==> src/rtl/slave_arbiter.sv <==
// Round-robin arbiter that shares one slave target between NUM_MASTERS requesters.
// Optional ack-wait timeout is built when SLAVE_ARB_TIMEOUT_EN is defined.
module slave_arbiter #(
  parameter int unsigned NUM_MASTERS    = 2,
  parameter int unsigned GAP_CYCLES     = 2,
  parameter int unsigned TIMEOUT_CYCLES = 64
) (
  input  logic                      clk,
  input  logic                      rst,
  input  logic [NUM_MASTERS-1:0]    m_req,
  input  logic [NUM_MASTERS-1:0]    m_cmd,
  input  logic [32*NUM_MASTERS-1:0] m_wdata,
  output logic [NUM_MASTERS-1:0]    m_ack,
  output logic [NUM_MASTERS-1:0]    m_err,
  output logic [31:0]               m_rdata,
  output logic [1:0]                grant_id,
  output logic                      busy,
  output logic                      slave_req,
  output logic                      slave_cmd,
  output logic [31:0]               slave_wdata,
  input  logic                      slave_ack,
  input  logic [31:0]               slave_rdata
);

  localparam int unsigned GapW = (GAP_CYCLES > 1) ? $clog2(GAP_CYCLES) : 1;

  typedef enum logic [2:0] {StIdle, StReq, StAckHi, StAckLo, StDone, StGap} state_e;

  state_e                 state;
  logic [1:0]             ptr;
  logic [GapW-1:0]        gap_cnt;
  logic                   found;
  logic [1:0]             pick;
  logic [NUM_MASTERS-1:0] grant_oh;
  logic                   timeout;

  function automatic logic [1:0] rr_idx(input logic [1:0] base, input int k);
    int s;
    s = int'(base) + k;
    if (s >= int'(NUM_MASTERS)) s = s - int'(NUM_MASTERS);
    return 2'(s);
  endfunction

  // Scan from the highest offset down so the lowest offset from ptr wins.
  always_comb begin
    found = 1'b0;
    pick  = ptr;
    for (int k = int'(NUM_MASTERS) - 1; k >= 0; k--) begin
      if (m_req[rr_idx(ptr, k)]) begin
        found = 1'b1;
        pick  = rr_idx(ptr, k);
      end
    end
  end

  always_comb begin
    grant_oh           = '0;
    grant_oh[grant_id] = 1'b1;
  end

`ifdef SLAVE_ARB_TIMEOUT_EN
  localparam int unsigned ToW = (TIMEOUT_CYCLES > 1) ? $clog2(TIMEOUT_CYCLES) : 1;
  logic [ToW-1:0] to_cnt;

  always_ff @(posedge clk) begin
    if (rst || state != StAckHi) begin
      to_cnt <= '0;
    end else begin
      to_cnt <= to_cnt + 1'b1;
    end
  end

  assign timeout = (state == StAckHi) && !slave_ack && (to_cnt == ToW'(TIMEOUT_CYCLES - 1));
`else
  assign timeout = 1'b0;
`endif

  always_ff @(posedge clk) begin
    if (rst) begin
      state       <= StIdle;
      ptr         <= '0;
      gap_cnt     <= '0;
      grant_id    <= '0;
      busy        <= 1'b0;
      slave_req   <= 1'b0;
      slave_cmd   <= 1'b0;
      slave_wdata <= '0;
      m_ack       <= '0;
      m_err       <= '0;
      m_rdata     <= '0;
    end else begin
      unique case (state)
        StIdle: begin
          if (found) begin
            grant_id    <= pick;
            slave_cmd   <= m_cmd[pick];
            slave_wdata <= m_wdata[{pick, 5'd0} +: 32];
            busy        <= 1'b1;
            state       <= StReq;
          end
        end
        StReq: begin
          slave_req <= 1'b1;
          state     <= StAckHi;
        end
        StAckHi: begin
          if (slave_ack) begin
            state <= StAckLo;
          end else if (timeout) begin
            slave_req <= 1'b0;
            m_ack     <= grant_oh;
            m_err     <= grant_oh;
            m_rdata   <= '0;
            state     <= StDone;
          end
        end
        StAckLo: begin
          if (!slave_ack) begin
            slave_req <= 1'b0;
            m_ack     <= grant_oh;
            m_rdata   <= slave_cmd ? 32'd0 : slave_rdata;
            state     <= StDone;
          end
        end
        StDone: begin
          m_ack   <= '0;
          m_err   <= '0;
          m_rdata <= '0;
          ptr     <= (grant_id == 2'(NUM_MASTERS - 1)) ? 2'd0 : grant_id + 2'd1;
          gap_cnt <= '0;
          state   <= StGap;
        end
        StGap: begin
          if (gap_cnt == GapW'(GAP_CYCLES - 1)) begin
            busy  <= 1'b0;
            state <= StIdle;
          end else begin
            gap_cnt <= gap_cnt + 1'b1;
          end
        end
        default: state <= StIdle;
      endcase
    end
  end

endmodule

==> config.mk <==
export PLATFORM = asap7
export DESIGN_NAME = slave_arbiter
export DESIGN_NICKNAME = d
export VERILOG_FILES = /design/src/rtl/slave_arbiter.sv
export SDC_FILE = /design/constraint.sdc
export NUM_CORES = 1
export LEC_CHECK = 0
export ABC_CLOCK_PERIOD_IN_PS = 320
export BUFFER_PORTS_ARGS = -buffer_cell BUFx2_ASAP7_75t_R
export CAP_MARGIN = 5
export CORE_MARGIN = 1.2
export CORE_UTILIZATION = 50
export CORNER = TC
export CTS_BUF_LIST = BUFx2_ASAP7_75t_R BUFx4_ASAP7_75t_R BUFx8_ASAP7_75t_R
export CTS_CLUSTER_DIAMETER = 20
export DETAILED_ROUTE_END_ITERATION = 10
export GPL_ROUTABILITY_DRIVEN = 0
export PLACE_DENSITY = 0.84
export SETUP_SLACK_MARGIN = 10.0
export SLEW_MARGIN = 40
export SYNTH_ARGS = -nofsm -noshare
export SYNTH_HDL_FRONTEND = slang
export SYNTH_SLANG_ARGS = --single-unit
export TNS_END_PERCENT = 20
==> constraint.sdc <==
# times in ps, capacitances in fF
create_clock -name clk -period 320 [get_ports clk]
set_input_delay 16 -clock clk [delete_from_list [all_inputs] [get_ports clk]]
set_output_delay 16 -clock clk [all_outputs]
set_load 5 [all_outputs]
==> asap7_excerpts/config.mk <==
# From asap7/config.mk (excerpt)
# A value set with ?= is a default, which the design's own settings replace.
export DONT_USE_CELLS          = *x1p*_ASAP7* *xp*_ASAP7*
export DONT_USE_CELLS          += SDF* ICG*
export PLACE_DENSITY ?= 0.60
export MIN_ROUTING_LAYER       ?= M2
export MIN_CLK_ROUTING_LAYER   ?= M4
export MAX_ROUTING_LAYER       ?= M7
==> asap7_excerpts/tech.lef <==
# From asap7/lef/asap7_tech_1x_201209.lef (excerpt)
LAYER M1
  TYPE ROUTING ;
  DIRECTION VERTICAL ;
  PITCH 0.036 ;
  WIDTH 0.018 ;
END M1
LAYER M2
  TYPE ROUTING ;
  DIRECTION HORIZONTAL ;
  WIDTH 0.018 ;
  PITCH 0.045 0.036 ;
END M2
LAYER M3
  TYPE ROUTING ;
  DIRECTION VERTICAL ;
  PITCH 0.036 ;
  WIDTH 0.018 ;
END M3
LAYER M4
  TYPE ROUTING ;
  DIRECTION HORIZONTAL ;
  PITCH 0.048 ;
  WIDTH 0.024 ;
END M4
LAYER M5
  TYPE ROUTING ;
  DIRECTION VERTICAL ;
  PITCH 0.048 ;
  WIDTH 0.024 ;
END M5
LAYER M6
  TYPE ROUTING ;
  DIRECTION HORIZONTAL ;
  PITCH 0.064 ;
  WIDTH 0.032 ;
END M6
LAYER M7
  TYPE ROUTING ;
  DIRECTION VERTICAL ;
  PITCH 0.064 ;
  WIDTH 0.032 ;
  TYPE ROUTING ;
  DIRECTION VERTICAL ;
END M7
# From asap7/lef/asap7sc7p5t_28_R_1x_220121a.lef (excerpt)
SITE asap7sc7p5t
  CLASS CORE ;
  SIZE 0.054 BY 0.270 ;
END asap7sc7p5t
==> asap7_excerpts/setRC.tcl <==
# From asap7/setRC.tcl (excerpt)
# Resistance in kohm and capacitance in fF, per um of wire. Final timing uses extracted values instead.
set_layer_rc -layer M2 -resistance 4.62311E-02 -capacitance 1.84542E-01
set_layer_rc -layer M3 -resistance 3.63251E-02 -capacitance 1.53955E-01
set_layer_rc -layer M4 -resistance 2.03083E-02 -capacitance 1.89434E-01
set_layer_rc -layer M5 -resistance 1.93005E-02 -capacitance 1.71593E-01
set_layer_rc -layer M6 -resistance 1.18619E-02 -capacitance 1.76146E-01
set_layer_rc -layer M7 -resistance 1.25311E-02 -capacitance 1.47030E-01
set_wire_rc -signal -resistance 3.23151E-02 -capacitance 1.73323E-01
set_wire_rc -clock -resistance 5.13971E-02 -capacitance 1.44549E-01
==> asap7_excerpts/cells.lib <==
/* Parts of the Liberty data used for synthesis and timing (excerpt, values as in the source). It
   holds, for a selection of cell families, the type with the most instances after synthesis of the
   first run. Some cells of the worst setup path after synthesis of the first run are included.
   Delay tables are given for some arcs of that path. Of an arc's conditions, only those that set
   its delay on the path are kept. Further tables are examples, with their first few index points
   only. All files have the units and conditions of the first. Everything else is left out. */
/* asap7/lib/NLDM/asap7sc7p5t_AO_RVT_TT_nldm_211120.lib.gz */
library (asap7sc7p5t_AO_RVT_TT_nldm_211120) {
  delay_model : table_lookup;
  capacitive_load_unit (1,ff);
  leakage_power_unit : "1pW";
  time_unit : "1ps";
  voltage_unit : "1V";
  input_threshold_pct_fall : 50;
  input_threshold_pct_rise : 50;
  nom_temperature : 25;
  nom_voltage : 0.7;
  output_threshold_pct_fall : 50;
  output_threshold_pct_rise : 50;
  slew_lower_threshold_pct_fall : 10;
  slew_lower_threshold_pct_rise : 10;
  slew_upper_threshold_pct_fall : 90;
  slew_upper_threshold_pct_rise : 90;
  operating_conditions (PVT_0P7V_25C) {
    process : 1;
    temperature : 25;
    voltage : 0.7;
  }
  lu_table_template (delay_template_7x7_x1) {
    variable_1 : input_net_transition;
    variable_2 : total_output_net_capacitance;
  }
  cell (AO32x2_ASAP7_75t_R) {
    area : 0.13122;
    pin (Y) {
      direction : output;
      function : "(A1 * A2 * A3) + (B1 * B2)";
      timing () {
        related_pin : "B1";
        timing_sense : positive_unate;
        timing_type : combinational;
        when : "(A1 * A2 * !A3 * B2)";
        cell_rise (delay_template_7x7_x1) {
          index_1 ("5, 10, 20, 40, 80, 160, 320");
          index_2 ("1.44, 2.88, 5.76, 11.52, 23.04, 46.08, 92.16");
          values ( \
            "28.1721, 32.6174, 39.8888, 52.3999, 75.711, 121.435, 212.555", \
            "29.8177, 34.1495, 41.4104, 53.9747, 77.2762, 123.12, 214.133", \
            "32.9062, 37.3414, 44.5996, 57.1181, 80.4427, 126.168, 217.293", \
            "39.1005, 43.525, 50.7748, 63.2999, 86.6394, 132.385, 223.513", \
            "48.8237, 53.4369, 60.8413, 73.5354, 96.9402, 142.67, 233.809", \
            "61.8736, 66.8508, 74.5624, 87.4328, 111.025, 156.915, 248.009", \
            "78.7539, 84.4198, 92.8721, 106.203, 129.822, 175.658, 267.466" \
          );
        }
      }
    }
    pin (A1) {
      direction : input;
      capacitance : 0.508399;
      rise_capacitance : 0.503929;
      fall_capacitance : 0.508399;
    }
    pin (A2) {
      direction : input;
      capacitance : 0.416656;
      rise_capacitance : 0.416656;
      fall_capacitance : 0.413414;
    }
    pin (A3) {
      direction : input;
      capacitance : 0.463995;
      rise_capacitance : 0.463995;
      fall_capacitance : 0.460589;
    }
    pin (B1) {
      direction : input;
      capacitance : 0.444464;
      rise_capacitance : 0.444464;
      fall_capacitance : 0.444424;
    }
    pin (B2) {
      direction : input;
      capacitance : 0.401344;
      rise_capacitance : 0.401344;
      fall_capacitance : 0.396223;
    }
  }
}
/* asap7/lib/NLDM/asap7sc7p5t_INVBUF_RVT_TT_nldm_220122.lib.gz */
library (asap7sc7p5t_INVBUF_RVT_TT_nldm_211120) {
  lu_table_template (delay_template_7x7_x1) {
    variable_1 : input_net_transition;
    variable_2 : total_output_net_capacitance;
  }
  cell (BUFx6f_ASAP7_75t_R) {
    area : 0.1458;
    pin (Y) {
      direction : output;
      function : "A";
      timing () {
        related_pin : "A";
        timing_sense : positive_unate;
        timing_type : combinational;
        cell_rise (delay_template_7x7_x1) {
          index_1 ("5, 10, 20, 40, 80, 160, 320");
          index_2 ("2.88, 5.76, 11.52, 23.04, 46.08, 92.16, 184.32");
          values ( \
            "14.6889, 17.1104, 21.3629, 29.3102, 44.8283, 75.684, 137.297", \
            "16.4199, 18.8364, 23.095, 31.0416, 46.5694, 77.4367, 139.047", \
            "19.7255, 22.1322, 26.3731, 34.3126, 49.7557, 80.5637, 142.182", \
            "24.7103, 27.1907, 31.4782, 39.4574, 54.9336, 85.8037, 147.427", \
            "31.5073, 34.1041, 38.4662, 46.4557, 61.9693, 92.7839, 154.335", \
            "40.4254, 43.3018, 47.886, 55.9021, 71.342, 102.21, 164.215", \
            "51.7087, 55.0676, 60.1395, 68.4044, 83.7605, 114.497, 176.085" \
          );
        }
      }
    }
    pin (A) {
      direction : input;
      capacitance : 1.20287;
      rise_capacitance : 1.20169;
      fall_capacitance : 1.20287;
    }
  }
  cell (INVx1_ASAP7_75t_R) {
    area : 0.04374;
    leakage_power () {
      value : 51.1588;
    }
    pin (Y) {
      direction : output;
      function : "!A";
    }
    pin (A) {
      direction : input;
      capacitance : 0.619928;
      rise_capacitance : 0.619928;
      fall_capacitance : 0.619647;
    }
  }
}
/* asap7/lib/NLDM/asap7sc7p5t_OA_RVT_TT_nldm_211120.lib.gz */
library (asap7sc7p5t_OA_RVT_TT_nldm_211120) {
  power_lut_template (power_template_7x7_x1) {
    variable_1 : input_transition_time;
    variable_2 : total_output_net_capacitance;
  }
  cell (OA21x2_ASAP7_75t_R) {
    area : 0.10206;
    leakage_power () {
      value : 177.822;
    }
    pin (Y) {
      direction : output;
      function : "(A1 * B) + (A2 * B)";
      internal_power () {
        related_pin : "B";
        when : "(!A1 * A2)";
        rise_power (power_template_7x7_x1) {
          index_1 ("5, 10");
          index_2 ("1.44, 2.88");
          values ( \
            "0.171632, 0.179926", \
            "0.167973, 0.176017" \
          );
        }
      }
    }
    pin (A1) {
      direction : input;
      capacitance : 0.554684;
      rise_capacitance : 0.547145;
      fall_capacitance : 0.554684;
    }
    pin (A2) {
      direction : input;
      capacitance : 0.584891;
      rise_capacitance : 0.583924;
      fall_capacitance : 0.584891;
    }
    pin (B) {
      direction : input;
      capacitance : 0.572654;
      rise_capacitance : 0.572654;
      fall_capacitance : 0.565111;
    }
  }
}
/* asap7/lib/NLDM/asap7sc7p5t_SEQ_RVT_TT_nldm_220123.lib */
library (asap7sc7p5t_SEQ_RVT_TT_nldm_220123) {
  power_lut_template (passive_power_template_7x1) {
    variable_1 : input_transition_time;
  }
  cell (DFFHQNx1_ASAP7_75t_R) {
    area : 0.2916;
    leakage_power () {
      value : 229.737;
    }
    pin (QN) {
      direction : output;
      function : "IQN";
    }
    pin (CLK) {
      direction : input;
      capacitance : 0.474736;
      rise_capacitance : 0.474467;
      fall_capacitance : 0.474736;
      internal_power () {
        when : "(!D * !QN)";
        fall_power (passive_power_template_7x1) {
          index_1 ("5, 10, 20");
          values ( \
            "0.573837, 0.570405, 0.564506" \
          );
        }
      }
    }
    pin (D) {
      direction : input;
      capacitance : 0.558822;
      rise_capacitance : 0.558822;
      fall_capacitance : 0.555706;
    }
    ff (IQN,IQNN) {
      clocked_on : "CLK";
      next_state : "!D";
    }
  }
}
/* asap7/lib/NLDM/asap7sc7p5t_SIMPLE_RVT_TT_nldm_211120.lib.gz */
library (asap7sc7p5t_SIMPLE_RVT_TT_nldm_211120) {
  lu_table_template (delay_template_7x7_x1) {
    variable_1 : input_net_transition;
    variable_2 : total_output_net_capacitance;
  }
  cell (AND3x2_ASAP7_75t_R) {
    area : 0.10206;
    pin (Y) {
      direction : output;
      function : "(A * B * C)";
      timing () {
        related_pin : "A";
        timing_sense : positive_unate;
        timing_type : combinational;
        cell_rise (delay_template_7x7_x1) {
          index_1 ("5, 10, 20, 40, 80, 160, 320");
          index_2 ("1.44, 2.88, 5.76, 11.52, 23.04, 46.08, 92.16");
          values ( \
            "26.8962, 31.1326, 38.1513, 50.4674, 73.7092, 119.483, 210.722", \
            "28.2226, 32.5626, 39.611, 51.8235, 75.1165, 120.817, 212.08", \
            "31.0709, 35.2807, 42.2934, 54.6271, 77.883, 123.658, 214.906", \
            "36.7671, 40.9843, 48.0089, 60.3513, 83.6053, 129.39, 220.644", \
            "45.1883, 49.5315, 56.6829, 69.2757, 92.564, 138.364, 229.634", \
            "56.9629, 61.4955, 68.6045, 81.1949, 104.723, 150.466, 242.074", \
            "72.672, 77.6638, 85.2566, 97.9025, 121.205, 167.017, 258.846" \
          );
        }
      }
    }
    pin (A) {
      direction : input;
      capacitance : 0.590458;
      rise_capacitance : 0.589166;
      fall_capacitance : 0.590458;
    }
    pin (B) {
      direction : input;
      capacitance : 0.550805;
      rise_capacitance : 0.550805;
      fall_capacitance : 0.539369;
    }
    pin (C) {
      direction : input;
      capacitance : 0.584114;
      rise_capacitance : 0.584114;
      fall_capacitance : 0.571866;
    }
  }
}
After elaboration in Yosys (flattened, before gate mapping)
Cells that the tools add are included.
W data, S select, Z words.
- output and inout port bits: 73
- register bits after elaboration: 77
- magnitude comparators: 7
- mux-type cells: 32
- eq/ne operators: 10
- add/sub/neg operators: 5
- shift operators: 1
- reduce and logical (&&, ||, !) cells: 11
- operators with widths (cell ; number):
    $mux W32 ; 2
    $pmux W32 S2 ; 1
    $shiftx A64 B8 Y32 ; 1
    $pmux W3 S6 ; 1
    $mux W1 ; 13
    $mux W2 ; 6
    $mux W3 ; 4
    $lt A2 B2 Y1 const B ; 4
    $ne A2 B2 Y1 const B ; 4
    $reduce_bool A2 Y1 ; 4
    $eq A3 B2 Y1 const B ; 2
    $eq A3 B3 Y1 const B ; 2
    $pmux W1 S2 ; 3
    $reduce_and A2 Y1 ; 3
    $pmux W2 S2 ; 1
    $reduce_and A4 Y1 ; 1
    $sub A2 B2 Y2 const B ; 2
    $add A2 B1 Y3 const B ; 1
    $eq A3 B1 Y1 const B ; 1
    $ge A3 B2 Y1 const B ; 1
    $logic_not A3 Y1 ; 1
    $reduce_and A3 Y1 ; 1
    $add A2 B1 Y2 const B ; 1
    $eq A2 B1 Y1 const B ; 1
    5 further kinds ; 5

Longest topological paths before layout
Gate-level depths: netlist of the first run.
- depth in word-level cells: 9
- depth in mapped cells: 7

Worst setup path after synthesis of the first run
Ideal clock, no wire load.
- path type: reg2reg
- start point: register state[0]
- end point: register slave_wdata[27]
- stages on the path, launching flop included: 8
- slack: 84.3 ps
- required time: 299.7 ps
- arrival: 215.4 ps
- path buffers: 3
- path through: DFFHQNx1 -> BUFx6f -> AND3x2 -> OA21x2 -> BUFx12f -> BUFx12f -> OA21x2 -> AO32x2
- cells in the longest elaborated chain, start to end: 2
- RTL lines (what ; RTL line ; text):
    start: declaration ; 29 ; state_e state;
    start signal: assignment ; 80 ; state <= StIdle;
    start signal: assignment ; 99 ; state <= StReq;
    start signal: assignment ; 104 ; state <= StAckHi;
    $logic_not A3 Y1 ; 92 ; unique case (state)
    $reduce_and A2 Y1 (no line) ; n/a ;
    end signal: assignment ; 97 ; slave_wdata <= m_wdata[{pick, 5'd0} +: 32];
    end: declaration ; 20 ; output logic [31:0] slave_wdata,
No other way between the ends.
A chain may end at the register's enable or synchronous reset.

Final worst setup path of the first run
- start point: register state[0]
- end point: register slave_wdata[10]
The elaborated chain is that of the path after synthesis.

Use of the excerpt's cells after synthesis of the first run
- instances and area (cell ; number ; area (um2)):
    INVx1 ; 79 ; 3.455
    DFFHQNx1 ; 77 ; 22.453
    OA21x2 ; 67 ; 6.838
    AO32x2 ; 25 ; 3.280
    BUFx6f ; 8 ; 1.166
    AND3x2 ; 1 ; 0.102
    types not in the excerpt (26) ; 185 ; 18.356
    all cells ; 442 ; 55.652

Cell delays on the worst setup path before layout of the first run
Ideal clock, no wire load.
- path type: reg2reg
- launch clock arrival: 0.0 ps
- arc by arc (cell ; pins ; edges ; input transition (ps) ; output load (fF) ; cell delay (ps)):
    DFFHQNx1 ; CLK to QN ; rise to rise ; 0.0 ; 1.20 ; 48.4
    BUFx6f ; A to Y ; rise to rise ; 22.5 ; 6.58 ; 23.4
    AND3x2 ; A to Y ; rise to rise ; 14.2 ; 1.82 ; 30.6
    OA21x2 ; B to Y ; rise to rise ; 16.4 ; 2.34 ; 26.7
    BUFx12f ; A to Y ; rise to rise ; 16.0 ; 11.04 ; 21.3
    BUFx12f ; A to Y ; rise to rise ; 13.7 ; 5.99 ; 18.3
    OA21x2 ; B to Y ; rise to rise ; 9.6 ; 0.44 ; 20.3
    AO32x2 ; B1 to Y ; rise to rise ; 8.1 ; 0.56 ; 26.5
- arrival: 215.4 ps
- required time: 299.7 ps
- slack: 84.3 ps

==> results.rst, run 1 <==
.. list-table::
   :header-rows: 1

   * - Metric
     - Value
   * - Status
     - finished clean
   * - Cell type contributing the most total cell area after synthesis
     - DFFHQNx1
   * - Relative contribution of the clock network to total power
     - 0.203
   * - Area of the multi-input gates
     - 24.89 um2
   * - Worst IR drop on VDD
     - 3.733 mV
   * - Final wirelength
     - 1558 um
   * - Source of the worst hold timing path
     - m_wdata[62]
   * - CTS Root Buffer Type
     - BUFx2
   * - Summed instance area of the synthesized netlist
     - 55.65 um2
   * - Worst R2R Path Depth
     - 6
   * - Logic pwr share
     - 0.349
   * - Worst Clk Skew
     - 6.444 ps
   * - Final number of hold-violating endpoints
     - 0
   * - Switching pwr
     - 0.2385 mW
   * - Area of the core
     - 107.5 um2
   * - CTS tree
     - built
   * - Post-route DRC
     - 0
   * - Clk buf depth
     - 2
   * - Area growth from synthesis to layout
     - 41.31%
   * - Reported leakage power
     - 76.83 nW
   * - Remaining number of nets flagged by the antenna check after routing
     - 0
   * - Min-Delay Path Class
     - in2reg
   * - Internal power of the cells
     - 0.4985 mW
   * - Destination of the worst hold path
     - slave_wdata[30]$_SDFFE_PP0P_
   * - Count of vias placed by the detailed router
     - 5381
   * - FFs w/ async S/R, synth
     - 0
   * - Initial Utilization
     - 0.5178
   * - Setup repair after global routing missed its margin
     - no
   * - Sum of overflow across all layers after global routing
     - 0
   * - Reported max-cap violation count
     - 0
   * - Final Critical Period
     - 295.2 ps
   * - Ratio of final minimum period to clock period
     - 0.9226
   * - Crit Path Class
     - reg2reg
   * - Post-layout nets
     - 841
   * - Detailed placement HPWL
     - 949.7 um
   * - Number of setup buffers added after CTS
     - 0
   * - Cells after synthesis
     - 442
   * - Most common cell after layout, fill and taps aside
     - BUFx2
   * - Iteration count of the initial detailed-routing pass
     - 4
   * - Diode insertion count for antenna repair
     - 0
   * - Worst reg2reg startpoint
     - state[0]$_SDFFE_PP0P_
   * - Final count of pins violating max slew
     - 0
   * - Number of top-level design ports
     - 176
   * - Normalized max-slew margin
     - 0.5842
   * - Synthesized area per cell
     - 0.1259 um2
   * - Proportion of layout cells with a drive suffix above 1
     - 0.6918
   * - Reg-to-reg slack, setup
     - 25 ps
   * - Count of cells along the worst hold path
     - 4
   * - Setup violation total in the final timing report
     - 0
   * - # H-tree levels
     - 3
   * - Chip Width
     - 12.95 um
   * - Routed wire length per instance
     - 1.902 um
   * - Number of CTS-inserted buffers
     - 9
   * - Worst Path Max Fanout
     - 37
   * - Data required time of the worst path
     - 374 ps
   * - Per-cell via count in the routed design
     - 6.570
   * - CTS Sinks
     - 77
   * - Crit path launch type
     - register
   * - FP Rows
     - 38
   * - Sequential share of the synthesized area
     - 0.4035
   * - FMAX
     - 3387 MHz
   * - First-pass GRT wire length
     - 2350 um
   * - Height of the chip
     - 12.95 um
   * - Slew at the pin closest to its max-slew limit
     - 133.1 ps
   * - Crit path arrival time
     - 349 ps
   * - Minimum setup slack after placement
     - 58.40 ps
   * - Commonest register cell after synthesis
     - DFFHQNx1
   * - Power Dens Cells
     - 9372 nW/um2
   * - Worst-skew pair later-pin latency
     - 66 ps
   * - Sequential cell area
     - 22.45 um2
   * - Maximum number of pins on one net before global-route repair
     - 78
   * - Switching fraction of total power
     - 0.3236
   * - Number of distinct library cell variants in the gate-level netlist after synthesis
     - 32
   * - Number of violations reported at the end of detailed-routing iteration 0
     - 161
   * - CTS clock-pin slew for the worst setup and hold paths
     - 38 ps
   * - Via count of the first global-routing pass
     - 5132
   * - Total die area
     - 167.7 um2
   * - Leading cell types in the layout, fill and taps excluded
     - BUFx2 (331), INVx1 (78), DFFHQNx1 (77)
   * - Warnings, synthesis
     - 1
   * - FF-to-FF End
     - slave_wdata[10]$_SDFFE_PP0P_
   * - FF+latch count, synth
     - 77
   * - Largest cells by area after synthesis
     - DFFHQNx1 (40%), OA21x2 (12%), AND4x1 (6.6%)
   * - Number of buffer cells added on primary ports
     - 173
   * - Worst Setup End Kind
     - register
   * - FILL cells
     - 510
   * - Setup TNS
     - 0 ps
   * - Power share of the sequential group
     - 0.448
   * - Final worst-path setup slack
     - 24.78 ps
   * - Proportion of netlist area held by the largest area contributor
     - 0.4035
   * - Global routing usage summed across all routing layers
     - 0.1073
-- synth_stat cells (2+ instances only) --
| library cell | n |
|---|---|
| AND5x1 | 2 |
| AO32x1 | 8 |
| OR3x1 | 3 |
| NOR2x1 | 2 |
| OA211x2 | 5 |
| AND2x2 | 34 |
| OA21x2 | 67 |
| INVx1 | 79 |
| AO21x2 | 30 |
| AND4x1 | 36 |
| AOI21x1 | 2 |
| MAJx2 | 2 |
| BUFx3 | 7 |
| DFFHQNx1 | 77 |
| AO21x1 | 7 |
| AO32x2 | 25 |
| AND3x1 | 3 |
| BUFx6f | 8 |
| NAND2x1 | 4 |
| OR2x2 | 2 |
| OAI21x1 | 2 |
| BUFx2 | 23 |
| OR4x1 | 2 |
| BUFx12f | 4 |
-- metrics by stage --
stage / area (um2) / util / hold WS [ps] / power (mW) / instances
floorplan: 55.70 / - / 10.71 / 0.5229 / 443
global placement: 66.67 / 0.6203 / 38.40 / 0.5542 / 656
detailed placement: 66.67 / 0.6203 / 38.83 / 0.5565 / 656
CTS: 77.33 / 0.7195 / 0.01350 / 0.7317 / 801
global route: 78.64 / 0.7317 / 0.03187 / 0.7568 / 819
finish: 78.64 / 0.7317 / 6.251 / 0.7371 / 819
-- routing by layer --
layer | vias to the layer above | track usage | wire [um]
M1 | 2106 | - | -
M2 | 2721 | 0.2079 | 478
M3 | 426 | 0.2217 | 791
M4 | 128 | 0.03622 | 163
M5 | 0 | 0.05965 | 124
M6 | 0 | 0 | 0
M7 | - | 0 | 0
-- logic make-up after synthesis --
logic type | share of synthesized area
AND/OR/NAND/NOR | 0.1559
buffers and inverters | 0.1485
flip-flops | 0.4035
AO/OA/AOI/OAI | 0.2866
adder cells (fa/ha/maj) | 0.004716
other | 0.0007860
-- timing repair --
item,4_1_cts,5_1_grt
endpoints found under the hold margin,69,18
resized for setup,0,0
hold buffers,129,18
-- power by group through the flow --
stage	clock network (mW)	logic (mW)	registers, mW
floorplan	0	0.183	0.340
global placement	0	0.211	0.343
detailed placement	0	0.213	0.344
CTS	0.150	0.251	0.331
global route	0.158	0.267	0.332
finish	0.150	0.257	0.330
-- worst max-delay path, cell delays in order (launching register included) --
cell and delay [ps]:
DFFHQNx1 89, AND3x2 47, OA21x2 24, BUFx6f 28, OA21x2 32, AO32x2 28, BUFx2 18
-- how the worst max path moves through the flow --
stage	startpoint	to	slack [ps]	cells past startpoint
after floorplan	state[0]$_SDFFE_PP0P_	slave_wdata[27]$_SDFFE_PP0P_	84	7
after global placement	state[0]$_SDFFE_PP0P_	slave_wdata[10]$_SDFFE_PP0P_	61	5
after detailed placement	state[0]$_SDFFE_PP0P_	slave_wdata[8]$_SDFFE_PP0P_	58	5
after CTS	state[0]$_SDFFE_PP0P_	slave_wdata[23]$_SDFFE_PP0P_	36	5
after global routing	state[0]$_SDFFE_PP0P_	slave_wdata[11]$_SDFFE_PP0P_	24	5
final	state[0]$_SDFFE_PP0P_	slave_wdata[10]$_SDFFE_PP0P_	25	6
-- state kept, by name, summed over array words and instances (netlist names) --
signal       cells
busy             1
m_ack            2
slave_req        1
ptr              2
gap_cnt          1
state            3
slave_wdata     32
m_rdata         32
slave_cmd        1
grant_id         2
-- final cells by class --
type | instances | area share
multi-input cells | 240 | 0.3165
repair buffers | 328 | 0.3077
flip-flops and latches | 77 | 0.2855
inverters | 80 | 0.04505
well taps | 76 | 0.02818
clock buffers | 12 | 0.01242
clock inverters | 4 | 0.003522
tie cells | 2 | 0.001112
(Power assumes the default switching activity.)
==> inputs of run 2 (changes only) <==
CORE_MARGIN = 3   (was 1.2)
RECOVER_POWER = 25   (was not set)
REMOVE_ABC_BUFFERS = 1   (was not set)
==> results.rst, run 2 (synthesized netlist as in run 1, its figures left out) <==
.. list-table::
   :header-rows: 1

   * - Metric
     - Value
   * - Number of top-level design ports
     - 176 (unchanged)
   * - Normalized max-slew margin
     - 0.5740 (was 0.5842)
   * - Sum of overflow across all layers after global routing
     - 0 (unchanged)
   * - Via count of the first global-routing pass
     - 5227 (was 5132)
   * - Per-cell via count in the routed design
     - 6.565 (was 6.570)
   * - Final number of hold-violating endpoints
     - 0 (unchanged)
   * - Height of the chip
     - 16.55 um (was 12.95 um)
   * - Crit Path Class
     - reg2reg (unchanged)
   * - Min-Delay Path Class
     - in2reg (unchanged)
   * - Reported leakage power
     - 78.49 nW (was 76.83 nW)
   * - Most common cell after layout, fill and taps aside
     - BUFx2 (unchanged)
   * - Tot Pwr
     - 0.7568 mW (was 0.7371 mW)
   * - Ordered cell list for the critical path
     - AND3x2 -> OA21x2 -> BUFx3 -> OA21x2 -> AO32x2 -> BUFx2 (was AND3x2 -> OA21x2 -> BUFx6f -> OA21x2 -> AO32x2 -> BUFx2)
   * - FILL cells
     - 502 (was 510)
   * - Largest registers
     - m_rdata x32, slave_wdata x32, state x3 (unchanged)
   * - Area of the core
     - 107.5 um2 (unchanged)
   * - Detailed placement HPWL
     - 1326 um (was 949.7 um)
   * - Setup violation total in the final timing report
     - 0 (unchanged)
   * - Uppermost metal layer occupied by signal nets
     - M5 (unchanged)
   * - First-pass GRT wire length
     - 2673 um (was 2350 um)
   * - Power Dens Cells
     - 9469 nW/um2 (was 9372 nW/um2)
   * - Number of CTS-inserted buffers
     - 9 (unchanged)
   * - CTS Sinks
     - 77 (unchanged)
   * - Area of the multi-input gates
     - 24.89 um2 (unchanged)
   * - Number of setup buffers added after CTS
     - 0 (unchanged)
   * - Final wirelength
     - 1942 um (was 1558 um)
   * - M2 Routed Length
     - 504 um (was 478 um)
   * - Data required time of the worst path
     - 373 ps (was 374 ps)
   * - Area growth from synthesis to layout
     - 43.62% (was 41.31%)
   * - Total die area
     - 273.9 um2 (was 167.7 um2)
   * - Remaining number of nets flagged by the antenna check after routing
     - 0 (unchanged)
   * - Final count of pins violating max slew
     - 0 (unchanged)
   * - Most common cell on crit path
     - OA21x2 (unchanged)
   * - Proportion of layout cells with a drive suffix above 1
     - 0.6979 (was 0.6918)
   * - Routed wire length per instance
     - 2.329 um (was 1.902 um)
   * - Leading cell types in the layout, fill and taps excluded
     - BUFx2 (339), INVx1 (78), DFFHQNx1 (77) (was BUFx2 (331), INVx1 (78), DFFHQNx1 (77))
   * - Maximum number of pins on one net before global-route repair
     - 49 (was 78)
   * - CTS clock-pin slew for the worst setup and hold paths
     - 40 ps (was 38 ps)
   * - Setup TNS
     - 0 ps (unchanged)
   * - Minimum setup slack after placement
     - 38.10 ps (was 58.40 ps)
   * - Global routing usage summed across all routing layers
     - 0.07659 (was 0.1073)
   * - Detail Route M4 WL
     - 216 um (was 163 um)
   * - # H-tree levels
     - 3 (unchanged)
   * - Worst IR drop on VDD
     - 4.595 mV (was 3.733 mV)
   * - Count of vias placed by the detailed router
     - 5475 (was 5381)
   * - Buffers & Inverters on Critical Path
     - 2 (unchanged)
   * - Setup repair after global routing missed its margin
     - no (unchanged)
   * - Reported max-cap violation count
     - 0 (unchanged)
   * - Cell with the largest stage delay on the worst path
     - DFFHQNx1 (unchanged)
   * - Worst-skew pair later-pin latency
     - 65 ps (was 66 ps)
   * - Worst Setup End Kind
     - register (unchanged)
   * - Chip Width
     - 16.55 um (was 12.95 um)
   * - Post-Route Hold Slack
     - 6.391 ps (was 6.251 ps)
   * - Initial Utilization
     - 0.5178 (unchanged)
   * - Sequential cell area
     - 22.45 um2 (unchanged)
   * - Post-route DRC
     - 0 (unchanged)
   * - Slew at the pin closest to its max-slew limit
     - 136.3 ps (was 133.1 ps)
   * - Largest stage delay on the critical path
     - 90 ps (was 89 ps)
   * - Reg-to-reg slack, setup
     - 19 ps (was 25 ps)
   * - FP Rows
     - 38 (unchanged)
   * - Crit path launch type
     - register (unchanged)
   * - FMAX
     - 3322 MHz (was 3387 MHz)
   * - CTS tree
     - built (unchanged)
   * - Final Critical Period
     - 301.0 ps (was 295.2 ps)
   * - Clk buf depth
     - 2 (unchanged)
   * - Post-layout nets
     - 856 (was 841)
   * - Worst Clk Skew
     - 6.272 ps (was 6.444 ps)
   * - Number of violations reported at the end of detailed-routing iteration 0
     - 121 (was 161)
   * - Cell family with most CP delay
     - compound AO/OA/AOI/OAI gates (was flip-flops)
   * - Iteration count of the initial detailed-routing pass
     - 4 (unchanged)
   * - Crit path arrival time
     - 354 ps (was 349 ps)
   * - Number of buffer cells added on primary ports
     - 173 (unchanged)
   * - Final worst-path setup slack
     - 19.00 ps (was 24.78 ps)
   * - Ratio of final minimum period to clock period
     - 0.9406 (was 0.9226)
   * - M3 wirelength from detailed routing
     - 943 um (was 791 um)
   * - CTS Root Buffer Type
     - BUFx2 (unchanged)
   * - Worst Path Max Fanout
     - 13 (was 37)
   * - Status
     - finished clean (unchanged)
   * - Diode insertion count for antenna repair
     - 0 (unchanged)
-- run 2: changes by cell type in the layout (fill, tap and decap cells not counted), sizes merged --
| cell | before | now |
|---|---|---|
| BUF | 340 | 355 |
-- run 2: layer usage --
layer	GRT usage	up-vias
M1	-	2136
M2	0.1130	2775
M3	0.1497	405
M4	0.04062	159
M5	0.07638	0
M6	0	0
M7	0	-
-- run 2: cell type report --
type | count | area share
repair buffers | 343 | 0.3167
flip-flops and latches | 77 | 0.2809
tie cells | 2 | 0.001094
inverters | 80 | 0.04433
clock buffers | 12 | 0.01478
clock inverters | 4 | 0.003101
multi-input cells | 240 | 0.3114
well taps | 76 | 0.02773
-- run 2: final timing paths --
path,start,end,cells past startpoint
hold / removal,m_wdata[49],slave_wdata[17]$_SDFFE_PP0P_,4
setup reg to reg,state[0]$_SDFFE_PP0P_,slave_wdata[29]$_SDFFE_PP0P_,6
hold reg to reg,gap_cnt$_SDFFE_PP0P_,gap_cnt$_SDFFE_PP0P_,2
setup / recovery,state[0]$_SDFFE_PP0P_,slave_wdata[29]$_SDFFE_PP0P_,6
-- run 2: timing repair --
item / in CTS / in global routing
resized for setup: 0 / 1
hold endpoints to repair: 69 / 42
hold buffers: 115 / 42
endpoints found under the setup margin: 0 / 2
-- run 2: metrics by stage --
step / util / cell area (um2) / instances
2_1_floorplan: - / 50.96 / 399
3_3_place_gp: 0.6238 / 67.05 / 661
3_5_place_dp: 0.6238 / 67.05 / 661
4_1_cts: 0.7151 / 76.87 / 792
5_1_grt: 0.7436 / 79.93 / 834
6_report: 0.7436 / 79.93 / 834
-- run 2: power by group --
part           internal, mW  switching (mW)  total, mW
Combinational         0.132           0.131      0.264
Sequential            0.320          0.0112      0.331
Clock                0.0631          0.0989      0.162
Total                 0.515           0.241      0.757
-- run 2: worst min-delay path, delay by kind of cell --
kind / cells / cell delay [ps]
AO/OA/AOI/OAI: 2 / 44
buffers and inverters: 2 / 33
==> inputs of run 3 (changes only) <==
CAP_MARGIN = not set   (was 5)
CORE_UTILIZATION = 51   (was 50)
PLACE_DENSITY = 0.85   (was 0.84)
==> results.rst, run 3 (synthesized netlist as in run 1, its figures left out) <==
.. list-table::
   :header-rows: 1

   * - Metric
     - Value
   * - Logic pwr share
     - 0.354 (was 0.348)
   * - Final count of pins violating max slew
     - 0 (unchanged)
   * - Number of cells in the finished layout apart from fillers
     - 817 (was 834)
   * - Worst Setup End Kind
     - register (unchanged)
   * - Minimum setup slack after placement
     - 56.93 ps (was 38.10 ps)
   * - Worst-skew pair later-pin latency
     - 65 ps (about the same)
   * - Proportion of layout cells with a drive suffix above 1
     - 0.6918 (was 0.6979)
   * - Initial Utilization
     - 0.5345 (was 0.5178)
   * - Number of top-level design ports
     - 176 (unchanged)
   * - Post-Route Hold Slack
     - 5.740 ps (was 6.391 ps)
   * - Worst IR drop on VDD
     - 4.735 mV (was 4.595 mV)
   * - Setup repair after global routing missed its margin
     - no (unchanged)
   * - Ratio of final minimum period to clock period
     - 0.8815 (was 0.9406)
   * - # H-tree levels
     - 3 (unchanged)
   * - Power Dens Cells
     - 9575 nW/um2 (was 9469 nW/um2)
   * - Number of CTS-inserted buffers
     - 9 (unchanged)
   * - Min-Delay Path Class
     - in2reg (unchanged)
   * - Crit path arrival time
     - 345 ps (was 354 ps)
   * - Crit path launch type
     - register (unchanged)
   * - Final worst-path setup slack
     - 37.92 ps (was 19.00 ps)
   * - Number of buffer cells added on primary ports
     - 173 (unchanged)
   * - Tot Pwr
     - 0.7560 mW (was 0.7568 mW)
   * - Iteration count of the initial detailed-routing pass
     - 4 (unchanged)
   * - Final Critical Period
     - 282.1 ps (was 301.0 ps)
   * - Switching pwr
     - 0.2366 mW (was 0.2412 mW)
   * - Relative contribution of the clock network to total power
     - 0.212 (was 0.214)
   * - Reported max-cap violation count
     - 0 (unchanged)
   * - Maximum number of pins on one net before global-route repair
     - 78 (was 49)
   * - Number of hold-repair buffers added at the cts stage
     - 107 (was 115)
   * - FMAX
     - 3545 MHz (was 3322 MHz)
   * - Clk buf depth
     - 2 (unchanged)
   * - Post-route DRC
     - 0 (unchanged)
   * - Worst Path Max Fanout
     - 35 (was 13)
   * - Routed wire length per instance
     - 2.355 um (was 2.329 um)
   * - CTS clock-pin slew for the worst setup and hold paths
     - 36 ps (was 40 ps)
   * - FP Rows
     - 37 (was 38)
   * - Status
     - finished clean (unchanged)
   * - CTS Sinks
     - 77 (unchanged)
   * - Number of violations reported at the end of detailed-routing iteration 0
     - 155 (was 121)
   * - Via count of the first global-routing pass
     - 5119 (was 5227)
   * - Data required time of the worst path
     - 383 ps (was 373 ps)
   * - Number of cells after detailed placement
     - 659 (was 661)
   * - Area of the core
     - 104.1 um2 (was 107.5 um2)
   * - CTS Root Buffer Type
     - BUFx2 (unchanged)
   * - Area growth from synthesis to layout
     - 41.86% (was 43.62%)
   * - Diode insertion count for antenna repair
     - 0 (unchanged)
   * - Number of setup buffers added after CTS
     - 0 (unchanged)
   * - Detailed placement HPWL
     - 1317 um (was 1326 um)
   * - Reported leakage power
     - 77.53 nW (was 78.49 nW)
   * - Setup TNS
     - 0 ps (unchanged)
   * - Remaining number of nets flagged by the antenna check after routing
     - 0 (unchanged)
   * - Post-layout nets
     - 842 (was 856)
   * - Switching fraction of total power
     - 0.3130 (was 0.3188)
   * - Most common cell after layout, fill and taps aside
     - BUFx2 (unchanged)
   * - Per-cell via count in the routed design
     - 6.674 (was 6.565)
   * - Total die area
     - 270.5 um2 (was 273.9 um2)
   * - Power share of the sequential group
     - 0.434 (was 0.437)
   * - Height of the chip
     - 16.45 um (was 16.55 um)
   * - Internal power of the cells
     - 0.5193 mW (was 0.5155 mW)
   * - Crit Path Class
     - reg2reg (unchanged)
   * - First-pass GRT wire length
     - 2673 um (unchanged)
   * - Final number of hold-violating endpoints
     - 0 (unchanged)
   * - CTS tree
     - built (unchanged)
   * - Slew at the pin closest to its max-slew limit
     - 146.4 ps (was 136.3 ps)
   * - Chip Width
     - 16.45 um (was 16.55 um)
   * - Worst Clk Skew
     - 6.511 ps (was 6.272 ps)
   * - Normalized max-slew margin
     - 0.5424 (was 0.5740)
   * - Number of gates resized after cts
     - 0 (unchanged)
   * - Count of vias placed by the detailed router
     - 5453 (was 5475)
   * - Setup violation total in the final timing report
     - 0 (unchanged)
   * - Global routing usage summed across all routing layers
     - 0.07917 (was 0.07659)
   * - Leading cell types in the layout, fill and taps excluded
     - BUFx2 (329), INVx1 (78), DFFHQNx1 (77) (was BUFx2 (339), INVx1 (78), DFFHQNx1 (77))
   * - Final wirelength
     - 1924 um (was 1942 um)
   * - Largest registers
     - m_rdata x32, slave_wdata x32, state x3 (unchanged)
   * - Sum of overflow across all layers after global routing
     - 0 (unchanged)
-- run 3: critical path: stages, from the launching register on --
cell and delay, ps:
DFFHQNx1 60, BUFx2 37, INVx3 15, OR4x1 48
BUFx3 44, AND4x1 34, AO21x2 25
-- run 3: final timing paths --
kind                            start                       end  slack (ps)  depth (start not counted)
max             state[2]$_SDFFE_PP0P_  m_rdata[22]$_SDFFE_PP0P_          38                          6
min                   slave_rdata[15]  m_rdata[15]$_SDFFE_PP0P_           6                          4
max reg2reg     state[2]$_SDFFE_PP0P_  m_rdata[22]$_SDFFE_PP0P_          38                          6
min reg2reg  grant_id[0]$_SDFFE_PP0P_       ptr[0]$_SDFFE_PP0P_          71                          1
-- run 3: area by class of cell --
class,count,area (um2)
clock buffer,14,1.327
timing repair buffer,329,24.44
fill,473,25.17
multi-input combinational,240,24.89
inverter,80,3.543
clock inverter,1,0.05832
tie,2,0.08748
sequential,77,22.45
tap,74,2.158
-- run 3: metal layers --
| layer | routed length (um) | vias up | global-route usage |
|---|---|---|---|
| M7 | 0 | - | 0 |
| M6 | 0 | 0 | 0 |
| M5 | 270 | 0 | 0.07780 |
| M4 | 267 | 156 | 0.04451 |
| M3 | 922 | 495 | 0.1504 |
| M2 | 464 | 2695 | 0.1214 |
| M1 | - | 2107 | - |
-- run 3: metrics by stage --
step,area (um2),util
2_1_floorplan,50.96,-
4_1_cts,76.36,0.7334
3_3_place_gp,67.17,0.6451
5_1_grt,78.95,0.7583
6_report,78.95,0.7583
3_5_place_dp,67.17,0.6451
-- run 3: power by group through the flow --
stage / clock [mW] / sequential, mW / combinational, mW
4_1_cts: 0.160 / 0.328 / 0.258
2_1_floorplan: 0 / 0.343 / 0.148
5_1_grt: 0.171 / 0.329 / 0.278
3_3_place_gp: 0 / 0.341 / 0.222
6_report: 0.161 / 0.328 / 0.267
3_5_place_dp: 0 / 0.341 / 0.224
